The PDK used here is ASAP7 with modified .lib files: the timing, capacitance and power values were changed, while the .lef, .gds and wire RC files are unchanged. All results below are for the modified .lib, and differ from what the original PDK gives.

--- config.mk ---
export PLATFORM = asap7
export DESIGN_NAME = clk_run_ctrl
export DESIGN_NICKNAME = d
export VERILOG_FILES = /design/src/rtl/clk_ctrl_defs.sv /design/src/rtl/tc_mux.sv /design/src/rtl/clk_run_ctrl.sv
export SDC_FILE = /design/constraint.sdc
export NUM_CORES = 1
export LEC_CHECK = 0
export BC_NLDM_LIB_FILES = /design/modified/asap7sc7p5t_AO_RVT_FF_nldm_211120.lib /design/modified/asap7sc7p5t_INVBUF_RVT_FF_nldm_220122.lib /design/modified/asap7sc7p5t_OA_RVT_FF_nldm_211120.lib /design/modified/asap7sc7p5t_SIMPLE_RVT_FF_nldm_211120.lib /design/modified/asap7sc7p5t_SEQ_RVT_FF_nldm_220123.lib
export CORE_UTILIZATION = 42
export CORNER = BC
export CTS_BUF_LIST = BUFx8_ASAP7_75t_R
export CTS_CLUSTER_DIAMETER = 15
export DETAILED_ROUTE_END_ITERATION = 8
export DONT_BUFFER_PORTS = 1
export HOLD_SLACK_MARGIN = 3.0
export PLACE_DENSITY_LB_ADDON = 0.08
export SKIP_CTS_REPAIR_TIMING = 1
export SLEW_MARGIN = 20
export SYNTH_ARGS = -nofsm -noshare
export SYNTH_HDL_FRONTEND = slang
export SYNTH_SLANG_ARGS = --single-unit
--- constraint.sdc ---
# times in ps, capacitances in fF
create_clock -name clkIn -period 360 [get_ports clkIn]
set_input_delay 18 -clock clkIn [delete_from_list [all_inputs] [get_ports clkIn]]
set_output_delay 18 -clock clkIn [all_outputs]
set_load 3 [all_outputs]
--- src/rtl/clk_ctrl_defs.sv ---
// Shared encodings for the processor clock run/halt/step controller.
package clk_ctrl_defs;

  typedef enum logic [1:0] {
    ST_HALT = 2'd0,
    ST_RUN  = 2'd1,
    ST_STEP = 2'd2
  } state_t;

  typedef enum logic [1:0] {
    RATE_4HZ  = 2'd0,
    RATE_2HZ  = 2'd1,
    RATE_1HZ  = 2'd2,
    RATE_FAST = 2'd3
  } rate_t;

  localparam int CNT_W_DEF = 26;

endpackage

--- src/rtl/tc_mux.sv ---
// Divider terminal-count table, indexed by the latched rate select.
module tc_mux
  import clk_ctrl_defs::*;
#(
  parameter int             CNT_W = CNT_W_DEF,
  parameter logic [CNT_W-1:0] TC0 = CNT_W'(12500000),
  parameter logic [CNT_W-1:0] TC1 = CNT_W'(25000000),
  parameter logic [CNT_W-1:0] TC2 = CNT_W'(50000000),
  parameter logic [CNT_W-1:0] TC3 = CNT_W'(5000)
) (
  input  logic [1:0]       rateSel,
  output logic [CNT_W-1:0] tc
);

  always_comb begin
    tc = TC0;
    unique case (rateSel)
      RATE_4HZ:  tc = TC0;
      RATE_2HZ:  tc = TC1;
      RATE_1HZ:  tc = TC2;
      RATE_FAST: tc = TC3;
      default:   tc = TC0;
    endcase
  end

endmodule

--- src/rtl/clk_run_ctrl.sv ---
// Run/halt/single-step controller producing a one-cycle core clock enable.
module clk_run_ctrl
  import clk_ctrl_defs::*;
#(
  parameter int             CNT_W = CNT_W_DEF,
  parameter logic [CNT_W-1:0] TC0 = CNT_W'(12500000),
  parameter logic [CNT_W-1:0] TC1 = CNT_W'(25000000),
  parameter logic [CNT_W-1:0] TC2 = CNT_W'(50000000),
  parameter logic [CNT_W-1:0] TC3 = CNT_W'(5000)
) (
  input  logic       clkIn,
  input  logic       rst,
  input  logic       run_req,
  input  logic       halt_req,
  input  logic       step_req,
  input  logic       bp_hit,
  input  logic [1:0] rate_sel,
  output logic       tick,
  output logic       running,
  output logic [1:0] state
);

  state_t           stateQ;
  state_t           stateD;
  logic [CNT_W-1:0] countQ;
  logic [CNT_W-1:0] countD;
  logic [CNT_W-1:0] tcQ;
  logic [1:0]       rateQ;
  logic [1:0]       rateD;
  logic             tickD;
  logic             wrap;

  tc_mux #(
    .CNT_W(CNT_W),
    .TC0  (TC0),
    .TC1  (TC1),
    .TC2  (TC2),
    .TC3  (TC3)
  ) u_tcMux (
    .rateSel(rateQ),
    .tc     (tcQ)
  );

  assign wrap  = (countQ == tcQ);
  assign state = stateQ;

  always_comb begin
    stateD = ST_HALT;
    countD = '0;
    tickD  = 1'b0;
    rateD  = rateQ;
    unique case (stateQ)
      ST_HALT: begin
        rateD = rate_sel;
        if (halt_req) begin
          stateD = ST_HALT;
        end else if (step_req) begin
          stateD = ST_STEP;
          tickD  = 1'b1;
        end else if (run_req) begin
          stateD = ST_RUN;
        end
      end
      ST_RUN: begin
        // bp_hit only matters against the tick the core just consumed
        if (halt_req || (tick && bp_hit)) begin
          stateD = ST_HALT;
        end else begin
          stateD = ST_RUN;
          if (wrap) begin
            tickD = 1'b1;
            rateD = rate_sel;
          end else begin
            countD = countQ + CNT_W'(1);
          end
        end
      end
      ST_STEP: stateD = ST_HALT;
      default: stateD = ST_HALT;
    endcase
  end

  always_ff @(posedge clkIn or posedge rst) begin
    if (rst) begin
      stateQ  <= ST_HALT;
      countQ  <= '0;
      tick    <= 1'b0;
      running <= 1'b0;
      rateQ   <= RATE_4HZ;
    end else begin
      stateQ  <= stateD;
      countQ  <= countD;
      tick    <= tickD;
      running <= (stateD == ST_RUN);
      rateQ   <= rateD;
    end
  end

endmodule
--- asap7_excerpts/config.mk ---
# Some lines of asap7/config.mk
# The design's config.mk overrides what is set with ?=.
export DONT_USE_CELLS          = *x1p*_ASAP7* *xp*_ASAP7*
export DONT_USE_CELLS          += SDF* ICG*
export MIN_ROUTING_LAYER       ?= M2
export MIN_CLK_ROUTING_LAYER   ?= M4
export MAX_ROUTING_LAYER       ?= M7
--- asap7_excerpts/tech.lef ---
# Some lines of asap7/lef/asap7_tech_1x_201209.lef
LAYER M2
  TYPE ROUTING ;
  DIRECTION HORIZONTAL ;
  WIDTH 0.018 ;
  PITCH 0.045 0.036 ;
END M2
LAYER M3
  TYPE ROUTING ;
  DIRECTION VERTICAL ;
  PITCH 0.036 ;
  WIDTH 0.018 ;
END M3
LAYER M4
  TYPE ROUTING ;
  DIRECTION HORIZONTAL ;
  PITCH 0.048 ;
  WIDTH 0.024 ;
END M4
LAYER M5
  TYPE ROUTING ;
  DIRECTION VERTICAL ;
  PITCH 0.048 ;
  WIDTH 0.024 ;
END M5
LAYER M6
  TYPE ROUTING ;
  DIRECTION HORIZONTAL ;
  PITCH 0.064 ;
  WIDTH 0.032 ;
END M6
LAYER M7
  TYPE ROUTING ;
  DIRECTION VERTICAL ;
  PITCH 0.064 ;
  WIDTH 0.032 ;
  TYPE ROUTING ;
  DIRECTION VERTICAL ;
END M7
# Some lines of asap7/lef/asap7sc7p5t_28_R_1x_220121a.lef
SITE asap7sc7p5t
  CLASS CORE ;
  SIZE 0.054 BY 0.270 ;
END asap7sc7p5t
--- asap7_excerpts/setRC.tcl ---
# Some lines of asap7/setRC.tcl
# Resistance in kohm and capacitance in fF, per um of wire. Final timing uses extracted values instead.
set_layer_rc -layer M2 -resistance 4.62311E-02 -capacitance 1.84542E-01
set_layer_rc -layer M3 -resistance 3.63251E-02 -capacitance 1.53955E-01
set_layer_rc -layer M4 -resistance 2.03083E-02 -capacitance 1.89434E-01
set_layer_rc -layer M5 -resistance 1.93005E-02 -capacitance 1.71593E-01
set_layer_rc -layer M6 -resistance 1.18619E-02 -capacitance 1.76146E-01
set_layer_rc -layer M7 -resistance 1.25311E-02 -capacitance 1.47030E-01
set_wire_rc -signal -resistance 3.23151E-02 -capacitance 1.73323E-01
set_wire_rc -clock -resistance 5.13971E-02 -capacitance 1.44549E-01
--- asap7_excerpts/modified/cells.lib ---
/* Modified .lib (not the original ASAP7 values) */
/* An excerpt, not the whole library; the values are the modified ones that the flow read. Cells:
   for some kinds of gate, the type with the most total area after synthesis of the first run. Some
   cells of the worst setup path after layout of the first run are included. Delay tables are given
   for some arcs of that path, cut to the rows and columns near its slews and loads. Where several
   tables fit an arc's edges, the slowest sets its delay; tables that set no delay on this path are
   left out. Further tables are examples, with their first few index points only. Units and nominal
   conditions, the same in each file, are given once. Other cells, attributes and tables are
   omitted. */
/* /design/modified/asap7sc7p5t_AO_RVT_FF_nldm_211120.lib (modified) */
library (asap7sc7p5t_AO_RVT_FF_nldm_211120) {
  delay_model : table_lookup;
  capacitive_load_unit (1,ff);
  leakage_power_unit : "1pW";
  time_unit : "1ps";
  voltage_unit : "1V";
  nom_voltage : 0.77;
  lu_table_template (delay_template_7x7_x1) {
    variable_1 : input_net_transition;
    variable_2 : total_output_net_capacitance;
  }
  cell (AO21x1_ASAP7_75t_R) {
    area : 0.08748;
    leakage_power () {
      value : 75.4539;
    }
    pin (Y) {
      direction : output;
      function : "(A1 * A2) + (B)";
    }
    pin (A1) {
      direction : input;
      capacitance : 0.477406;
    }
    pin (A2) {
      direction : input;
      capacitance : 0.488313;
    }
    pin (B) {
      direction : input;
      capacitance : 0.488537;
    }
  }
  cell (AO22x1_ASAP7_75t_R) {
    area : 0.13122;
    pin (Y) {
      direction : output;
      function : "(A1 * A2) + (B1 * B2)";
      timing () {
        related_pin : "B2";
        timing_sense : positive_unate;
        timing_type : combinational;
        when : "(!A1 * A2 * B1)";
        cell_rise (delay_template_7x7_x1) {
          index_1 ("20, 40, 80");
          index_2 ("0.72, 1.44, 2.88");
          values ( \
            "31.3221, 35.4067, 42.475", \
            "37.1345, 41.3122, 48.528", \
            "44.8245, 49.1572, 56.5007" \
          );
        }
      }
    }
    pin (A1) {
      direction : input;
      capacitance : 0.319643;
    }
    pin (A2) {
      direction : input;
      capacitance : 0.347342;
    }
    pin (B1) {
      direction : input;
      capacitance : 0.338404;
    }
    pin (B2) {
      direction : input;
      capacitance : 0.358919;
    }
  }
}
/* /design/modified/asap7sc7p5t_INVBUF_RVT_FF_nldm_220122.lib (modified) */
library (asap7sc7p5t_INVBUF_RVT_FF_nldm_211120) {
  lu_table_template (delay_template_7x7_x1) {
    variable_1 : input_net_transition;
    variable_2 : total_output_net_capacitance;
  }
  cell (BUFx2_ASAP7_75t_R) {
    area : 0.0729;
    leakage_power () {
      value : 86.1088;
    }
    pin (Y) {
      direction : output;
      function : "A";
      timing () {
        related_pin : "A";
        timing_sense : positive_unate;
        timing_type : combinational;
        cell_rise (delay_template_7x7_x1) {
          index_1 ("10, 20");
          index_2 ("1.44, 2.88");
          values ( \
            "14.5188, 16.8487", \
            "17.2788, 19.5942" \
          );
        }
      }
    }
    pin (A) {
      direction : input;
      capacitance : 0.490486;
    }
  }
  cell (INVx1_ASAP7_75t_R) {
    area : 0.04374;
    leakage_power () {
      value : 21.5267;
    }
    pin (Y) {
      direction : output;
      function : "!A";
      timing () {
        related_pin : "A";
        timing_sense : negative_unate;
        timing_type : combinational;
        cell_rise (delay_template_7x7_x1) {
          index_1 ("40, 80");
          index_2 ("2.88, 5.76");
          values ( \
            "23.156, 33.0573", \
            "31.1699, 44.4996" \
          );
        }
      }
    }
    pin (A) {
      direction : input;
      capacitance : 0.478601;
    }
  }
}
/* /design/modified/asap7sc7p5t_OA_RVT_FF_nldm_211120.lib (modified) */
library (asap7sc7p5t_OA_RVT_FF_nldm_211120) {
  lu_table_template (delay_template_7x7_x1) {
    variable_1 : input_net_transition;
    variable_2 : total_output_net_capacitance;
  }
  cell (OA211x2_ASAP7_75t_R) {
    area : 0.11664;
    pin (Y) {
      direction : output;
      function : "(A1 * B * C) + (A2 * B * C)";
      timing () {
        related_pin : "A1";
        timing_sense : positive_unate;
        timing_type : combinational;
        cell_rise (delay_template_7x7_x1) {
          index_1 ("5, 10, 20");
          index_2 ("1.44, 2.88");
          values ( \
            "37.7501, 43.3748", \
            "40.5185, 45.9566", \
            "45.8486, 51.4188" \
          );
        }
      }
    }
    pin (A1) {
      direction : input;
      capacitance : 0.384228;
    }
    pin (A2) {
      direction : input;
      capacitance : 0.404997;
    }
    pin (B) {
      direction : input;
      capacitance : 0.310282;
    }
    pin (C) {
      direction : input;
      capacitance : 0.317555;
    }
  }
  cell (OAI21x1_ASAP7_75t_R) {
    area : 0.11664;
    leakage_power () {
      value : 43.9558;
    }
    pin (Y) {
      direction : output;
      function : "(!A1 * !A2) + (!B)";
    }
    pin (A1) {
      direction : input;
      capacitance : 0.879839;
    }
    pin (A2) {
      direction : input;
      capacitance : 0.766033;
    }
    pin (B) {
      direction : input;
      capacitance : 0.979012;
    }
  }
}
/* /design/modified/asap7sc7p5t_SIMPLE_RVT_FF_nldm_211120.lib (modified) */
library (asap7sc7p5t_SIMPLE_RVT_FF_nldm_250407) {
  lu_table_template (delay_template_7x7) {
    variable_1 : input_net_transition;
    variable_2 : total_output_net_capacitance;
  }
  power_lut_template (power_template_7x7) {
    variable_1 : input_transition_time;
    variable_2 : total_output_net_capacitance;
  }
  cell (AND3x1_ASAP7_75t_R) {
    area : 0.08748;
    cell_leakage_power : 39.3342;
    leakage_power () {
      value : 39.3342;
    }
    pin (Y) {
      direction : output;
      function : "(A * B * C)";
      timing () {
        related_pin : "B";
        timing_sense : positive_unate;
        timing_type : combinational;
        cell_rise (delay_template_7x7) {
          index_1 ("40, 80, 160");
          index_2 ("0.72, 1.44");
          values ( \
            "26.9582, 30.2033", \
            "31.7413, 35.0508", \
            "38.4447, 41.9693" \
          );
        }
      }
      internal_power () {
        related_pin : "C";
        rise_power (power_template_7x7) {
          index_1 ("5, 10");
          index_2 ("0.72, 1.44");
          values ( \
            "0.416444, 0.427753", \
            "0.404164, 0.415351" \
          );
        }
      }
    }
    pin (A) {
      direction : input;
      capacitance : 0.489991;
    }
    pin (B) {
      direction : input;
      capacitance : 0.459335;
    }
    pin (C) {
      direction : input;
      capacitance : 0.484063;
    }
  }
  cell (NAND2x1_ASAP7_75t_R) {
    area : 0.08748;
    cell_leakage_power : 55.4973;
    leakage_power () {
      value : 55.4973;
    }
    pin (Y) {
      direction : output;
      function : "(!A) + (!B)";
      timing () {
        related_pin : "A";
        timing_sense : negative_unate;
        timing_type : combinational;
        cell_rise (delay_template_7x7) {
          index_1 ("5, 10");
          index_2 ("0.72, 1.44");
          values ( \
            "11.7875, 14.8309", \
            "14.2788, 17.3405" \
          );
        }
      }
      internal_power () {
        related_pin : "B";
        rise_power (power_template_7x7) {
          index_1 ("5, 10");
          index_2 ("0.72, 1.44");
          values ( \
            "0.32892, 0.359616", \
            "0.299994, 0.326626" \
          );
        }
      }
    }
    pin (A) {
      direction : input;
      capacitance : 0.776866;
    }
    pin (B) {
      direction : input;
      capacitance : 0.777996;
    }
  }
  cell (NOR2x1_ASAP7_75t_R) {
    area : 0.08748;
    cell_leakage_power : 41.2856;
    leakage_power () {
      value : 41.2856;
    }
    pin (Y) {
      direction : output;
      function : "(!A * !B)";
      timing () {
        related_pin : "A";
        timing_sense : negative_unate;
        timing_type : combinational;
        cell_rise (delay_template_7x7) {
          index_1 ("5, 10, 20");
          index_2 ("0.72, 1.44, 2.88");
          values ( \
            "8.44325, 10.794, 15.3917", \
            "9.95984, 12.3856, 17.0063", \
            "11.9137, 14.8059, 19.9403" \
          );
        }
      }
    }
    pin (A) {
      direction : input;
      capacitance : 0.71903;
    }
    pin (B) {
      direction : input;
      capacitance : 0.728765;
    }
  }
  cell (OR3x1_ASAP7_75t_R) {
    area : 0.08748;
    cell_leakage_power : 49.5086;
    leakage_power () {
      value : 49.5086;
    }
    pin (Y) {
      direction : output;
      function : "(A) + (B) + (C)";
      timing () {
        related_pin : "A";
        timing_sense : positive_unate;
        timing_type : combinational;
        cell_rise (delay_template_7x7) {
          index_1 ("5, 10, 20");
          index_2 ("0.72, 1.44");
          values ( \
            "10.4848, 12.6694", \
            "11.9618, 14.1492", \
            "13.9793, 16.1981" \
          );
        }
      }
    }
    pin (A) {
      direction : input;
      capacitance : 0.653695;
    }
    pin (B) {
      direction : input;
      capacitance : 0.613187;
    }
    pin (C) {
      direction : input;
      capacitance : 0.646268;
    }
  }
  cell (TIEHIx1_ASAP7_75t_R) {
    area : 0.04374;
    cell_leakage_power : 0.795658;
    leakage_power () {
      value : 0.795658;
    }
    pin (H) {
      direction : output;
      function : "1";
    }
  }
  cell (XOR2x2_ASAP7_75t_R) {
    area : 0.16038;
    cell_leakage_power : 94.632;
    leakage_power () {
      value : 94.632;
    }
    pin (Y) {
      direction : output;
      function : "(A * !B) + (!A * B)";
      timing () {
        related_pin : "A";
        timing_sense : non_unate;
        timing_type : combinational;
        cell_rise (delay_template_7x7) {
          index_1 ("5, 10, 20");
          index_2 ("1.44, 2.88");
          values ( \
            "35.4411, 39.4075", \
            "37.6923, 41.6651", \
            "41.6076, 45.5837" \
          );
        }
      }
    }
    pin (A) {
      direction : input;
      capacitance : 0.965951;
    }
    pin (B) {
      direction : input;
      capacitance : 1.04929;
    }
  }
}
/* /design/modified/asap7sc7p5t_SEQ_RVT_FF_nldm_220123.lib (modified) */
library (asap7sc7p5t_SEQ_RVT_FF_nldm_220123) {
  lu_table_template (delay_template_7x7) {
    variable_1 : input_net_transition;
    variable_2 : total_output_net_capacitance;
  }
  power_lut_template (passive_power_template_7x1) {
    variable_1 : input_transition_time;
  }
  cell (DFFASRHQNx1_ASAP7_75t_R) {
    area : 0.37908;
    leakage_power () {
      value : 101.056;
    }
    pin (QN) {
      direction : output;
      function : "IQN";
      timing () {
        related_pin : "CLK";
        timing_sense : non_unate;
        timing_type : rising_edge;
        cell_fall (delay_template_7x7) {
          index_1 ("5, 10, 20");
          index_2 ("5.76, 11.52, 23.04");
          values ( \
            "76.6903, 97.819, 135.535", \
            "78.7779, 99.9057, 137.59", \
            "82.5928, 103.717, 141.394" \
          );
        }
      }
    }
    pin (CLK) {
      direction : input;
      capacitance : 0.452837;
      internal_power () {
        when : "(!D * !RESETN * !SETN * !QN)";
        rise_power (passive_power_template_7x1) {
          index_1 ("5, 10");
          values ( \
            "0.404745, 0.398889" \
          );
        }
      }
    }
    pin (D) {
      direction : input;
      capacitance : 0.561086;
    }
    pin (RESETN) {
      direction : input;
      capacitance : 0.722618;
    }
    pin (SETN) {
      direction : input;
      capacitance : 1.04801;
    }
    ff (IQN,IQNN) {
      clear : "!SETN";
      clocked_on : "CLK";
      next_state : "!D";
      preset : "!RESETN";
    }
  }
}
Results with the modified .lib:
After elaboration in Yosys (flattened, before gate mapping)
Cells that the tools add are included. Widths: inputs -> output; s select.

Bits in registers: 32. Latch bits: 0. RAM bits: 0. ROM bits: 0. Bits of input ports: 8. Output and inout port bits: 4. Word-level logic and storage cells: 37. Memories: 0.

Add/subtract/negate cells: 1. Multiply operators: 0. Div/mod/pow operators: 0. Order comparisons: 0. Equal/unequal tests: 8. Shifts and indexed selects: 0. Muxes and demuxes: 17. Bitwise logic cells: 0. Reduce and logical (&&, ||, !) cells: 6.

Operators with widths (count): $pmux 26 s4 (1); $mux 26 (3); $add 26x1->26 const B (1); $eq 26x26->1 (1); $mux 2 (4); $pmux 2 s2 (2); $eq 2x1->1 const B (3); $mux 1 (6); $eq 2x2->1 const B (2); $logic_not 2->1 (2); $ne 2x2->1 const B (2); $reduce_and 3->1 (1); $pmux 1 s2 (1); $reduce_bool 2->1 (1); $logic_and 1x1->1 (1); $logic_or 1x1->1 (1).

Logic depth before layout (Yosys ltp)
Gate-level depths: netlist of the first run.

Word-level depth: 6. Gate-level depth with buffers: 9. Gate-level depth less buffers: 6.

Modules after synthesis
From an unflattened synthesis of the first run, not the netlist that was laid out.

Cells, all modules: 218. Area, all modules: 31.391 sq um.

By module, submodules not included: clk_run_ctrl (instances 1, cells an instance 190, area an instance 29.073 sq um, sequential area each 11.751 sq um); tc_mux (instances 1, cells an instance 28, area an instance 2.318 sq um, sequential area each 0.000 sq um).

Worst setup path before layout of the first run
Ideal clock, no wire load.

Kind: register to register. Start: reg countQ[1]. End: reg countQ[23]. Library setup time: 19.9 ps. Arrival: 266.5 ps. Required time: 340.1 ps. Path slack: 73.5 ps. Stages on the path, launching flop included: 8. Path buffers: 1. Period minus slack after synthesis: 286.5 ps. Path through: DFFASRHQNx1 OR5x1 OR4x2 OR4x1 BUFx6f OR3x1 XNOR2x1 AND2x4.

Cells in the longest elaborated chain, start to end: 4. Elaborated cells between the ends (all ways): 5. Those cells by class: add/sub: 1; eq/ne: 1; mux: 3.

Ends and longest elaborated chain: start, declared (RTL line clk_run_ctrl.sv:25) `logic [CNT_W-1:0] countQ;`; start signal, assigned (RTL line clk_run_ctrl.sv:92) `countQ <= countD;`; $add 26x1->26 or $eq 26x26->1 (tied branches) (RTL line clk_run_ctrl.sv:74, clk_run_ctrl.sv:44); $mux 26 (*) (RTL line clk_run_ctrl.sv:70) `if (wrap) begin`; $mux 26 (*) (RTL line clk_run_ctrl.sv:66) `if (halt_req || (tick && bp_hit)) begin`; $mux 26 (*) (RTL line clk_run_ctrl.sv:52) `unique case (stateQ)`; via countD[23] (RTL line clk_run_ctrl.sv:26) `logic [CNT_W-1:0] countD;`.

The timed path passes the listed nets; every way through them passes the cells marked *. A chain may end at the register's enable or synchronous reset.

Worst setup path in the final report of the first run
Start: reg rateQ[1]. End: reg rateQ[0].

Cells in the longest elaborated chain, start to end: 5. Elaborated cells between the ends (all ways): 8. Those cells by class: eq/ne: 5; mux: 1; reduce/logical: 2.

Ends and longest elaborated chain: start, declared (RTL line clk_run_ctrl.sv:28) `logic [1:0] rateQ;`; start signal, assigned (RTL line clk_run_ctrl.sv:95) `rateQ <= rateD;`; $eq 2x2->1, or another cell as far along (RTL line tc_mux.sv:17) `unique case (rateSel)`; $pmux 26 s4 (*) (RTL line tc_mux.sv:17); $eq 26x26->1 (*) (RTL line clk_run_ctrl.sv:44) `assign wrap = (countQ == tcQ);`; $ne 2x2->1 (no line) (*); $reduce_and 3->1 (no line) (*).

Mark *: on every way between the ends. The rest lies on a longest branch, timed or not. The select of a mux whose other input is x is not followed.

Use of the excerpt's cells after synthesis of the first run
Cells by type: DFFASRHQNx1 (count 31, total area 11.751 sq um); AND3x1 (count 23, total area 2.012 sq um); NAND2x1 (count 19, total area 1.662 sq um); OR3x1 (count 15, total area 1.312 sq um); INVx1 (count 21, total area 0.919 sq um); AO21x1 (count 9, total area 0.787 sq um); OAI21x1 (count 6, total area 0.700 sq um); XOR2x2 (count 4, total area 0.642 sq um); NOR2x1 (count 7, total area 0.612 sq um); BUFx2 (count 5, total area 0.364 sq um); OA211x2 (count 2, total area 0.233 sq um); AO22x1 (count 1, total area 0.131 sq um); TIEHIx1 (count 1, total area 0.044 sq um); types not in the excerpt (20) (count 58, total area 6.838 sq um); all cells (count 202, total area 28.008 sq um).

Worst setup path after layout of the first run, arc by arc
Loads are pin plus wire capacitance. Wire resistance can move a delay away from a plain table lookup.

Kind: register to register. Clock arrival at the launching flip-flop: 35.0 ps.

Arcs: DFFASRHQNx1 (arc CLK to QN, transitions rise to fall, input wire delay 0.0 ps, input transition 10.3 ps, load capacitance 6.92 fF, cell delay 82.6 ps, arrival at the output 117.6 ps); INVx1 (arc A to Y, transitions fall to rise, input wire delay 1.2 ps, input transition 65.1 ps, load capacitance 3.89 fF, cell delay 32.3 ps, arrival at the output 151.0 ps); AND3x1 (arc B to Y, transitions rise to rise, input wire delay 0.4 ps, input transition 42.0 ps, load capacitance 0.43 fF, cell delay 25.9 ps, arrival at the output 177.3 ps); OA211x2 (arc A1 to Y, transitions rise to rise, input wire delay 0.0 ps, input transition 9.9 ps, load capacitance 0.84 fF, cell delay 38.2 ps, arrival at the output 215.5 ps); AND5x2 (arc E to Y, transitions rise to rise, input wire delay 0.1 ps, input transition 16.0 ps, load capacitance 4.12 fF, cell delay 41.9 ps, arrival at the output 257.5 ps); AO22x1 (arc B2 to Y, transitions rise to rise, input wire delay 0.7 ps, input transition 24.8 ps, load capacitance 1.18 fF, cell delay 35.3 ps, arrival at the output 293.5 ps); AO21x1 (arc A2 to Y, transitions rise to rise, input wire delay 0.1 ps, input transition 20.4 ps, load capacitance 0.69 fF, cell delay 25.9 ps, arrival at the output 319.5 ps); BUFx2 (arc A to Y, transitions rise to rise, input wire delay 0.1 ps, input transition 12.7 ps, load capacitance 0.73 fF, cell delay 14.1 ps, arrival at the output 333.7 ps).

Arrival: 333.7 ps. Required time: 378.4 ps. Path slack: 44.7 ps.

Results with the modified .lib:
==> results.md, run 1 <==
* Share of layout cells above drive strength 1 at 20.7%
* IO buf count at 0
* Chip Width at 10.2 um
* # clock sinks at 31
* Warnings from Yosys at 1
* H-tree levels at 2
* Initial detailed-routing violation count at 35
* Sw Ratio at 25.0%
* Vias per cell at 6.40
* Critical Path Sink Type: flop
* Status: complete, no violations
* Clock power frac at 47.7%
* Pint at 0.000203 W
* Drt pass-1 iters at 4
* Final Skew at 1.86 ps
* Synth Flop Type: DFFASRHQNx1
* Hold slack at 4.90 ps
* Synthesis-to-layout area growth at 14.2%
* WL M4 at 28 um
* Antenna Cells at 0
* Row count at 29
* Num CTS Buffers at 5
* Power share of the combinational group at 16.7%
* Slew HR at 40.1%
* Synth async-reset ratio at 100%
* Final Max Slew Viols at 0
* Sw Pwr at 0.0000679 W
* Die Height at 10.2 um
* DRC viols at 0
* Worst Path Max Fanout at 9
* First-pass GRT wire length at 813 um
* Clock latency on the worst-skew pair at 35 ps
* CTS tree: built
* Maximum VDD drop at 0.00219 V
* Clock period minus worst slack at 315 ps
* Worst Tran Pin Value at 192 ps
* Mapped Area at 28.0 um2
* Tcrit/Tclk final at 87.6%
* Worst Setup SP: rateQ[1]
* Max Freq at 3.17 GHz
* Count of cell types in the netlist at 33
* Crit path kind: flop to flop
* Routed WL per cell at 1.68 um
* DR vias at 1914
* DP HPWL at 363 um
* Vias in the first global route at 1785
* Critical path arrival at 334 ps
* Worst Reg-to-Reg Cells at 7
* Detail Route Antenna Nets at 0
* Core box area at 63.4 um2
* IO Count at 12
* Critical path required time at 378 ps
* RSZ-0062 raised after global routing: false
* Finished Layout Cells at 299
* Die Area at 103 um2
* Max cap viols at 0
* M2 wire length at 208 um
* RD Place Congestion at 0.532
* Sequential share of power at 35.6%
* M3 WL at 254 um
* Hold Crit Class: input pin to flop
* Sum Neg Setup Slack at 0 ps
* Congestion Overflow GR at 0
* Post-Synthesis Cells at 202
* Startpoint types: flop
* Reg clk slew, reported paths at 10 ps
* Hold_sp: run_req
* Drt total wl at 502 um
* Root Driver: BUFx8
* Register area share after synthesis at 42.0%
* Pleak at 9.67 nW
* Pwr dens at 8480 nW/um2
* Setup violators final at 0
* Hold depth at 4
* Yosys reg bits at 31
* Total Power at 0.000271 W
* Placed cells at 283
* Starting Density at 44.2%
* Final net count at 248
* Largest net degree at the start of global routing at 32
* Fin. Hold Viols at 0
* Syn Area/Cell at 0.139 um2
* RR Startpoint: rateQ[1]
* Clock Path Buffers at 2
* Tot GR Track Use at 6.22%
[through the flow]
step | setup WS [ps] | utilization, % | area [um2]
after floorplan | 73.5 | - | 29.3
after global placement | 56.3 | 47.9 | 30.4
after detailed placement | 53.2 | 47.9 | 30.4
after CTS | 49.6 | 49.5 | 31.4
after global routing | 34.5 | 50.4 | 32.0
final | 44.7 | 50.4 | 32.0
[critical path, stage by stage (launching register included)]
cell and delay, ps:
DFFASRHQNx1 83, INVx1 32, AND3x1 26, OA211x2 38, AND5x2 42, AO22x1 35
AO21x1 26, BUFx2 14
[worst paths after layout]
| path | endpoint | slack (ps) |
|---|---|---|
| worst max-delay path | rateQ[0] | 45 |
| worst min-delay path | running | 5 |
| worst max register to register | rateQ[0] | 45 |
| worst min register to register | countQ[4] | 69 |
| max in group asynchronous | rateQ[1] | 321 |
| min in group asynchronous | countQ[11] | 8 |
[power by group through the flow]
stage / clock network [W] / registers [W] / logic (W)
finish: 0.000129 / 0.0000965 / 0.0000453
global route: 0.000134 / 0.0000966 / 0.0000473
CTS: 0.000131 / 0.0000965 / 0.0000416
detailed placement: 0 / 0.0000984 / 0.0000414
global placement: 0 / 0.0000984 / 0.0000412
floorplan: 0 / 0.0000966 / 0.0000416
[cells in the final DEF (no fill, tap or decap)]
cell type,instances
DFFASRHQNx1,31
TIEHIx1,31
INVx1,23
AND3x1,23
NAND2x1,19
OR3x1,15
AND2x2,9
AND4x1,9
AO21x1,9
OR2x2,9
BUFx2,8
NOR2x1,7
OAI21x1,6
BUFx8,5
OR4x1,4
XOR2x2,4
BUFx3,4
AOI221x1,3
XNOR2x2,3
OA211x2,2
OR5x1,2
XNOR2x1,2
AND2x4,2
OA21x2,1
OAI22x1,1
AO221x1,1
AND5x1,1
AND5x2,1
AO22x1,1
AO32x1,1
AOI211x1,1
AOI21x1,1
OR4x2,1
INVx3,1
[per-layer routing]
metal	up-vias	track usage, %	part of all wire, %
M1	735	-	-
M2	1079	14.4	41
M3	83	12.4	51
M4	17	1.73	5.6
M5	0	1.81	2.2
M6	0	0	0
M7	-	0	0
[kinds of logic after synthesis]
kind of cell              Yosys count  synth area share [%]
DFF                                31                  42.0
and+or+nand+nor                   102                  34.1
xor gates and xnor gates            9                  5.26
AOI/OAI and AO/OA                  27                  11.7
other                               1                 0.156
buffers and inverters              32                  6.87
[flip-flops by register name, summed over array words and instances (netlist names)]
| register | cells |
|---|---|
| running | 1 |
| state | 1 |
| rateQ | 2 |
| tick | 1 |
| countQ | 26 |
[synthesized netlist by cell type (all sizes together), types with 2 or more instances]
cell / count / area, um2
INV: 21 / 0.919
OR5: 2 / 0.233
XNOR2: 5 / 0.831
NOR2: 7 / 0.612
OAI21: 6 / 0.700
XOR2: 4 / 0.642
OR2: 9 / 0.787
OR4: 5 / 0.525
OR3: 15 / 1.31
DFFASRHQN: 31 / 11.8
OA211: 2 / 0.233
AND3: 23 / 2.01
AND2: 11 / 1.08
BUF: 11 / 1.01
AO21: 9 / 0.787
AND4: 9 / 0.919
AND5: 2 / 0.408
AOI221: 3 / 0.612
NAND2: 19 / 1.66
[final cells by class]
cell class,instances,area (um2)
clock buffers,5,0.875
well taps,58,1.69
clock inverters,3,0.160
inverters,21,0.919
repair buffers,12,0.933
tie cells,31,1.36
flip-flops and latches,31,11.8
multi-input cells,138,14.3
fillers,330,31.4
Note: power is estimated with default switching activity, not from simulation.
==> run 2: changes to the inputs <==
- GPL_TIMING_DRIVEN: not set -> 0
Results with the modified .lib:
==> run 2 against run 1 <==
  * Final cell count is 2.3% higher
  * Utilization rose by 1.0 points
  * Critical path type unchanged
  * Setup slack improved by 6.5 ps
  * Critical endpoint is now countQ[13]
  * Highest routed layer unchanged
==> results.md, run 2 (synthesized netlist as in run 1, its figures left out) <==
* Status: complete, no violations
* Layout Utilization at 51.4%
* Clock latency on the worst-skew pair at 35 ps
* Antenna Cells at 0
* Chip Width at 10.2 um
* Worst Path Max Fanout at 10
* Largest registers: countQ x26, rateQ x2
* Max cap viols at 0
* Final net count at 255
* Share of layout cells above drive strength 1 at 23.4%
* Die Height at 10.2 um
* RD Place Congestion at 0.522
* Drt total wl at 498 um
* Critical path arrival at 325 ps
* First-pass GRT wire length at 812 um
* Tot GR Track Use at 6.35%
* Startpoint types: flop
* CTS tree: built
* Clock period minus worst slack at 309 ps
* Final Max Slew Viols at 0
* Critical path required time at 376 ps
* Reg with most FFs: countQ
* Clock Path Buffers at 2
* Worst Tran Pin Value at 192 ps
* Reg clk slew, reported paths at 10 ps
* Tcrit/Tclk final at 85.8%
* Initial detailed-routing violation count at 31
* Largest net degree at the start of global routing at 32
* Fillcell total at 355
* Pwr dens at 8340 nW/um2
* Root Driver: BUFx8
* Maximum VDD drop at 0.00269 V
* Sum Neg Setup Slack at 0 ps
* Core box area at 63.4 um2
* Crit path kind: flop to flop
* IO Count at 12
* Final Skew at 1.61 ps
* Max reg flops at 26
* DRC viols at 0
* Setup violators final at 0
* Drt pass-1 iters at 3
* Starting Density at 44.2%
* Vias per cell at 6.34
* Critical Path Sink Type: flop
* RSZ-0062 raised after global routing: false
* Commonest cells after routing, fill and taps aside: 31 x DFFASRHQNx1, 31 x TIEHIx1, 23 x AND3x1, 22 x INVx1, 19 x NAND2x1
* Max Freq at 3.24 GHz
* DP HPWL at 359 um
* # clock sinks at 31
* Hold slack at 5.26 ps
* Pleak at 10.6 nW
* DR vias at 1939
* Detail Route Antenna Nets at 0
* Slew HR at 40.1%
* H-tree levels at 2
* Congestion Overflow GR at 0
* Routed WL per cell at 1.63 um
* Row count at 29
* Synthesis-to-layout area growth at 16.5%
* Hold Crit Class: input pin to flop
* Fin. Hold Viols at 0
* R2R setup slack at 51 ps
* Num CTS Buffers at 5
* Die Area at 103 um2
* IO buf count at 0
* Vias in the first global route at 1788
-- run 2: cell types whose count changed in the layout (fill, tap and decap cells not counted) --
| cell | before | now |
|---|---|---|
| BUFx2 | 8 | 13 |
| BUFx6f | 0 | 2 |
| INVx2 | 0 | 2 |
| INVx3 | 1 | 0 |
| INVx1 | 23 | 22 |
-- run 2: metrics by stage --
stage	instances	area, um2	total power (W)	setup WS [ps]
2_1_floorplan	232	29.3	0.000138	73.5
3_3_place_gp	290	31.0	0.000143	52.4
3_5_place_dp	290	31.0	0.000143	51.6
4_1_cts	298	32.0	0.000271	50.0
5_1_grt	306	32.6	0.000280	39.3
6_report	306	32.6	0.000272	51.2
-- run 2: power breakdown --
group          switching [W]   total, W  internal (W)
sequential        0.00000170  0.0000950     0.0000933
combinational      0.0000237  0.0000492     0.0000255
clock              0.0000418   0.000128     0.0000862
total              0.0000672   0.000272      0.000205
-- run 2: routing by layer --
metal	global-route usage, %	vias to the layer above	routed length [um]
M1	-	748	-
M2	15.2	1096	213
M3	12.2	82	240
M4	2.05	13	30
M5	1.64	0	13
M6	0	0	0
M7	0	-	0
-- run 2: path summary, 6_finish.rpt --
kind | startpoint | end | depth (start not counted)
hold reg to reg | countQ[4] | countQ[4] | 2
setup reg to reg | rateQ[1] | countQ[13] | 8
setup / recovery | rateQ[1] | countQ[13] | 8
hold / removal | step_req | state[1] | 3
min in group asynchronous | rst | countQ[10] | 1
max in group asynchronous | rst | countQ[15] | 1
-- run 2: critical path, cell delays in order, from the launching register on --
cell	delay [ps]
DFFASRHQNx1	70
BUFx2	32
NAND2x1	18
AO221x1	32
AOI221x1	25
AND5x2	32
AOI21x1	28
BUFx3	25
AND3x1	24
-- run 2: layout make-up --
cell class | count | area (um2) | area share, %
clock inverter | 3 | 0.160 | 0.492
timing repair buffer | 8 | 0.583 | 1.79
buffer | 11 | 1.01 | 3.08
multi-input combinational | 138 | 14.3 | 43.8
tap | 58 | 1.69 | 5.18
sequential | 31 | 11.8 | 36.0
tie | 31 | 1.36 | 4.16
clock buffer | 5 | 0.875 | 2.68
inverter | 21 | 0.919 | 2.82
==> run 3: changes to the inputs <==
- PLACE_DENSITY: not set -> 0.6
- PLACE_DENSITY_LB_ADDON: 0.08 -> not set
Results with the modified .lib:
==> run 3 against run 2 <==
  * Total power barely moved
  * Via count is 3.9% lower
  * Critical path depth fell by 1
  * Largest power group unchanged
==> results.md, run 3 (synthesized netlist as in run 1, its figures left out) <==
* Status: complete, no violations
* H-tree levels at 2
* Congestion Overflow GR at 0
* Tcrit/Tclk final at 86.9%
* Clock latency on the worst-skew pair at 35 ps
* Final net count at 255
* Tot GR Track Use at 6.06%
* RSZ-0062 raised after global routing: false
* DP HPWL at 355 um
* Final worst setup slack at 47.2 ps
* Drt total wl at 492 um
* # clock sinks at 31
* Largest net degree at the start of global routing at 32
* First-pass GRT wire length at 776 um
* Reg clk slew, reported paths at 10 ps
* Synthesis-to-layout area growth at 16.5%
* Fillcell total at 370
* Largest registers: countQ x26, rateQ x2
* Max Freq at 3.20 GHz
* Clock power frac at 47.0%
* Initial detailed-routing violation count at 17
* Hold Crit Class: input pin to flop
* IO Count at 12
* Detail Route Antenna Nets at 0
* Commonest cells after routing, fill and taps aside: 31 x DFFASRHQNx1, 31 x TIEHIx1, 23 x AND3x1, 22 x INVx1, 19 x NAND2x1
* Chip Width at 10.2 um
* Maximum VDD drop at 0.00237 V
* Die Area at 103 um2
* IO buf count at 0
* Critical path arrival at 329 ps
* Clock period minus worst slack at 313 ps
* Worst Tran Pin Value at 186 ps
* Pwr dens at 8350 nW/um2
* DRC viols at 0
* CTS tree: built
* Layout Utilization at 51.4%
* Final Skew at 1.54 ps
* Final Max Slew Viols at 0
* Vias per cell at 6.09
* RD Place Congestion at 0.518
* Worst Path Max Fanout at 10
* DR vias at 1864
* Hold slack at 5.32 ps
* Sw Pwr at 0.0000675 W
* Startpoint types: flop
* Slew HR at 41.9%
* Reg with most FFs: countQ
* Clock Path Buffers at 2
* DP Worst Slack at 50.7 ps
* Antenna Cells at 0
* Critical Path Sink Type: flop
* Pleak at 10.6 nW
* Setup violators final at 0
* Share of layout cells above drive strength 1 at 23.4%
* Sw Ratio at 24.8%
* Power share of the combinational group at 18.1%
* Routed WL per cell at 1.61 um
* Die Height at 10.2 um
* Cell Area, Placed at 31.0 um2
* Row count at 29
* Core box area at 63.4 um2
* Max cap viols at 0
* Vias in the first global route at 1728
* Root Driver: BUFx8
* Drt pass-1 iters at 4
* Num CTS Buffers at 5
* Sequential share of power at 34.9%
* Fin. Hold Viols at 0
* Pint at 0.000205 W
* Sum Neg Setup Slack at 0 ps
* Starting Density at 44.2%
* Critical path required time at 376 ps
* Crit path kind: flop to flop
* Final non-filler cell area at 32.6 um2
* Max reg flops at 26
run 3: path summary, 6_finish.rpt:
check	start	end	slack, ps	depth (start not counted)
setup / recovery	countQ[15]	countQ[17]	47	7
hold / removal	step_req	state[1]	5	3
setup reg to reg	countQ[15]	countQ[17]	47	7
hold reg to reg	countQ[4]	countQ[4]	69	2
max in group asynchronous	rst	countQ[21]	323	1
min in group asynchronous	rst	countQ[4]	6	1
run 3: critical path: stages (launching register included):
cell and delay [ps]:
DFFASRHQNx1 76, NOR2x1 20, AO21x1 29, OA211x2 52, AND5x2 35, AOI21x1 29, BUFx3 25, AND3x1 25
run 3: power groups by stage:
stage / registers (W) / clock network [W] / logic [W]
2_1_floorplan: 0.0000966 / 0 / 0.0000416
6_report: 0.0000950 / 0.000128 / 0.0000493
5_1_grt: 0.0000951 / 0.000134 / 0.0000519
3_3_place_gp: 0.0000969 / 0 / 0.0000456
4_1_cts: 0.0000950 / 0.000130 / 0.0000458
3_5_place_dp: 0.0000969 / 0 / 0.0000457
run 3: stage by stage:
step / cells / power, W
floorplan: 232 / 0.000138
global placement: 290 / 0.000142
detailed placement: 290 / 0.000143
CTS: 298 / 0.000271
global route: 306 / 0.000281
finish: 306 / 0.000272
run 3: area by class of cell:
type                    instances  area (um2)  share of cell area, %
plain buffers                  11        1.01                   3.08
clock buffers                   5       0.875                   2.68
clock inverters                 3       0.160                  0.492
inverters                      21       0.919                   2.82
multi-input cells             138        14.3                   43.8
flip-flops and latches         31        11.8                   36.0
well taps                      58        1.69                   5.18
tie cells                      31        1.36                   4.16
repair buffers                  8       0.583                   1.79
run 3: layer usage:
layer	GRT usage, %	wire (um)	vias up	share of wire, %
M4	1.77	28	12	5.7
M7	0	0	-	0
M5	2.02	13	2	2.6
M1	-	-	747	-
M2	14.0	207	1047	42
M3	11.9	241	54	49
M6	0	0	2	0
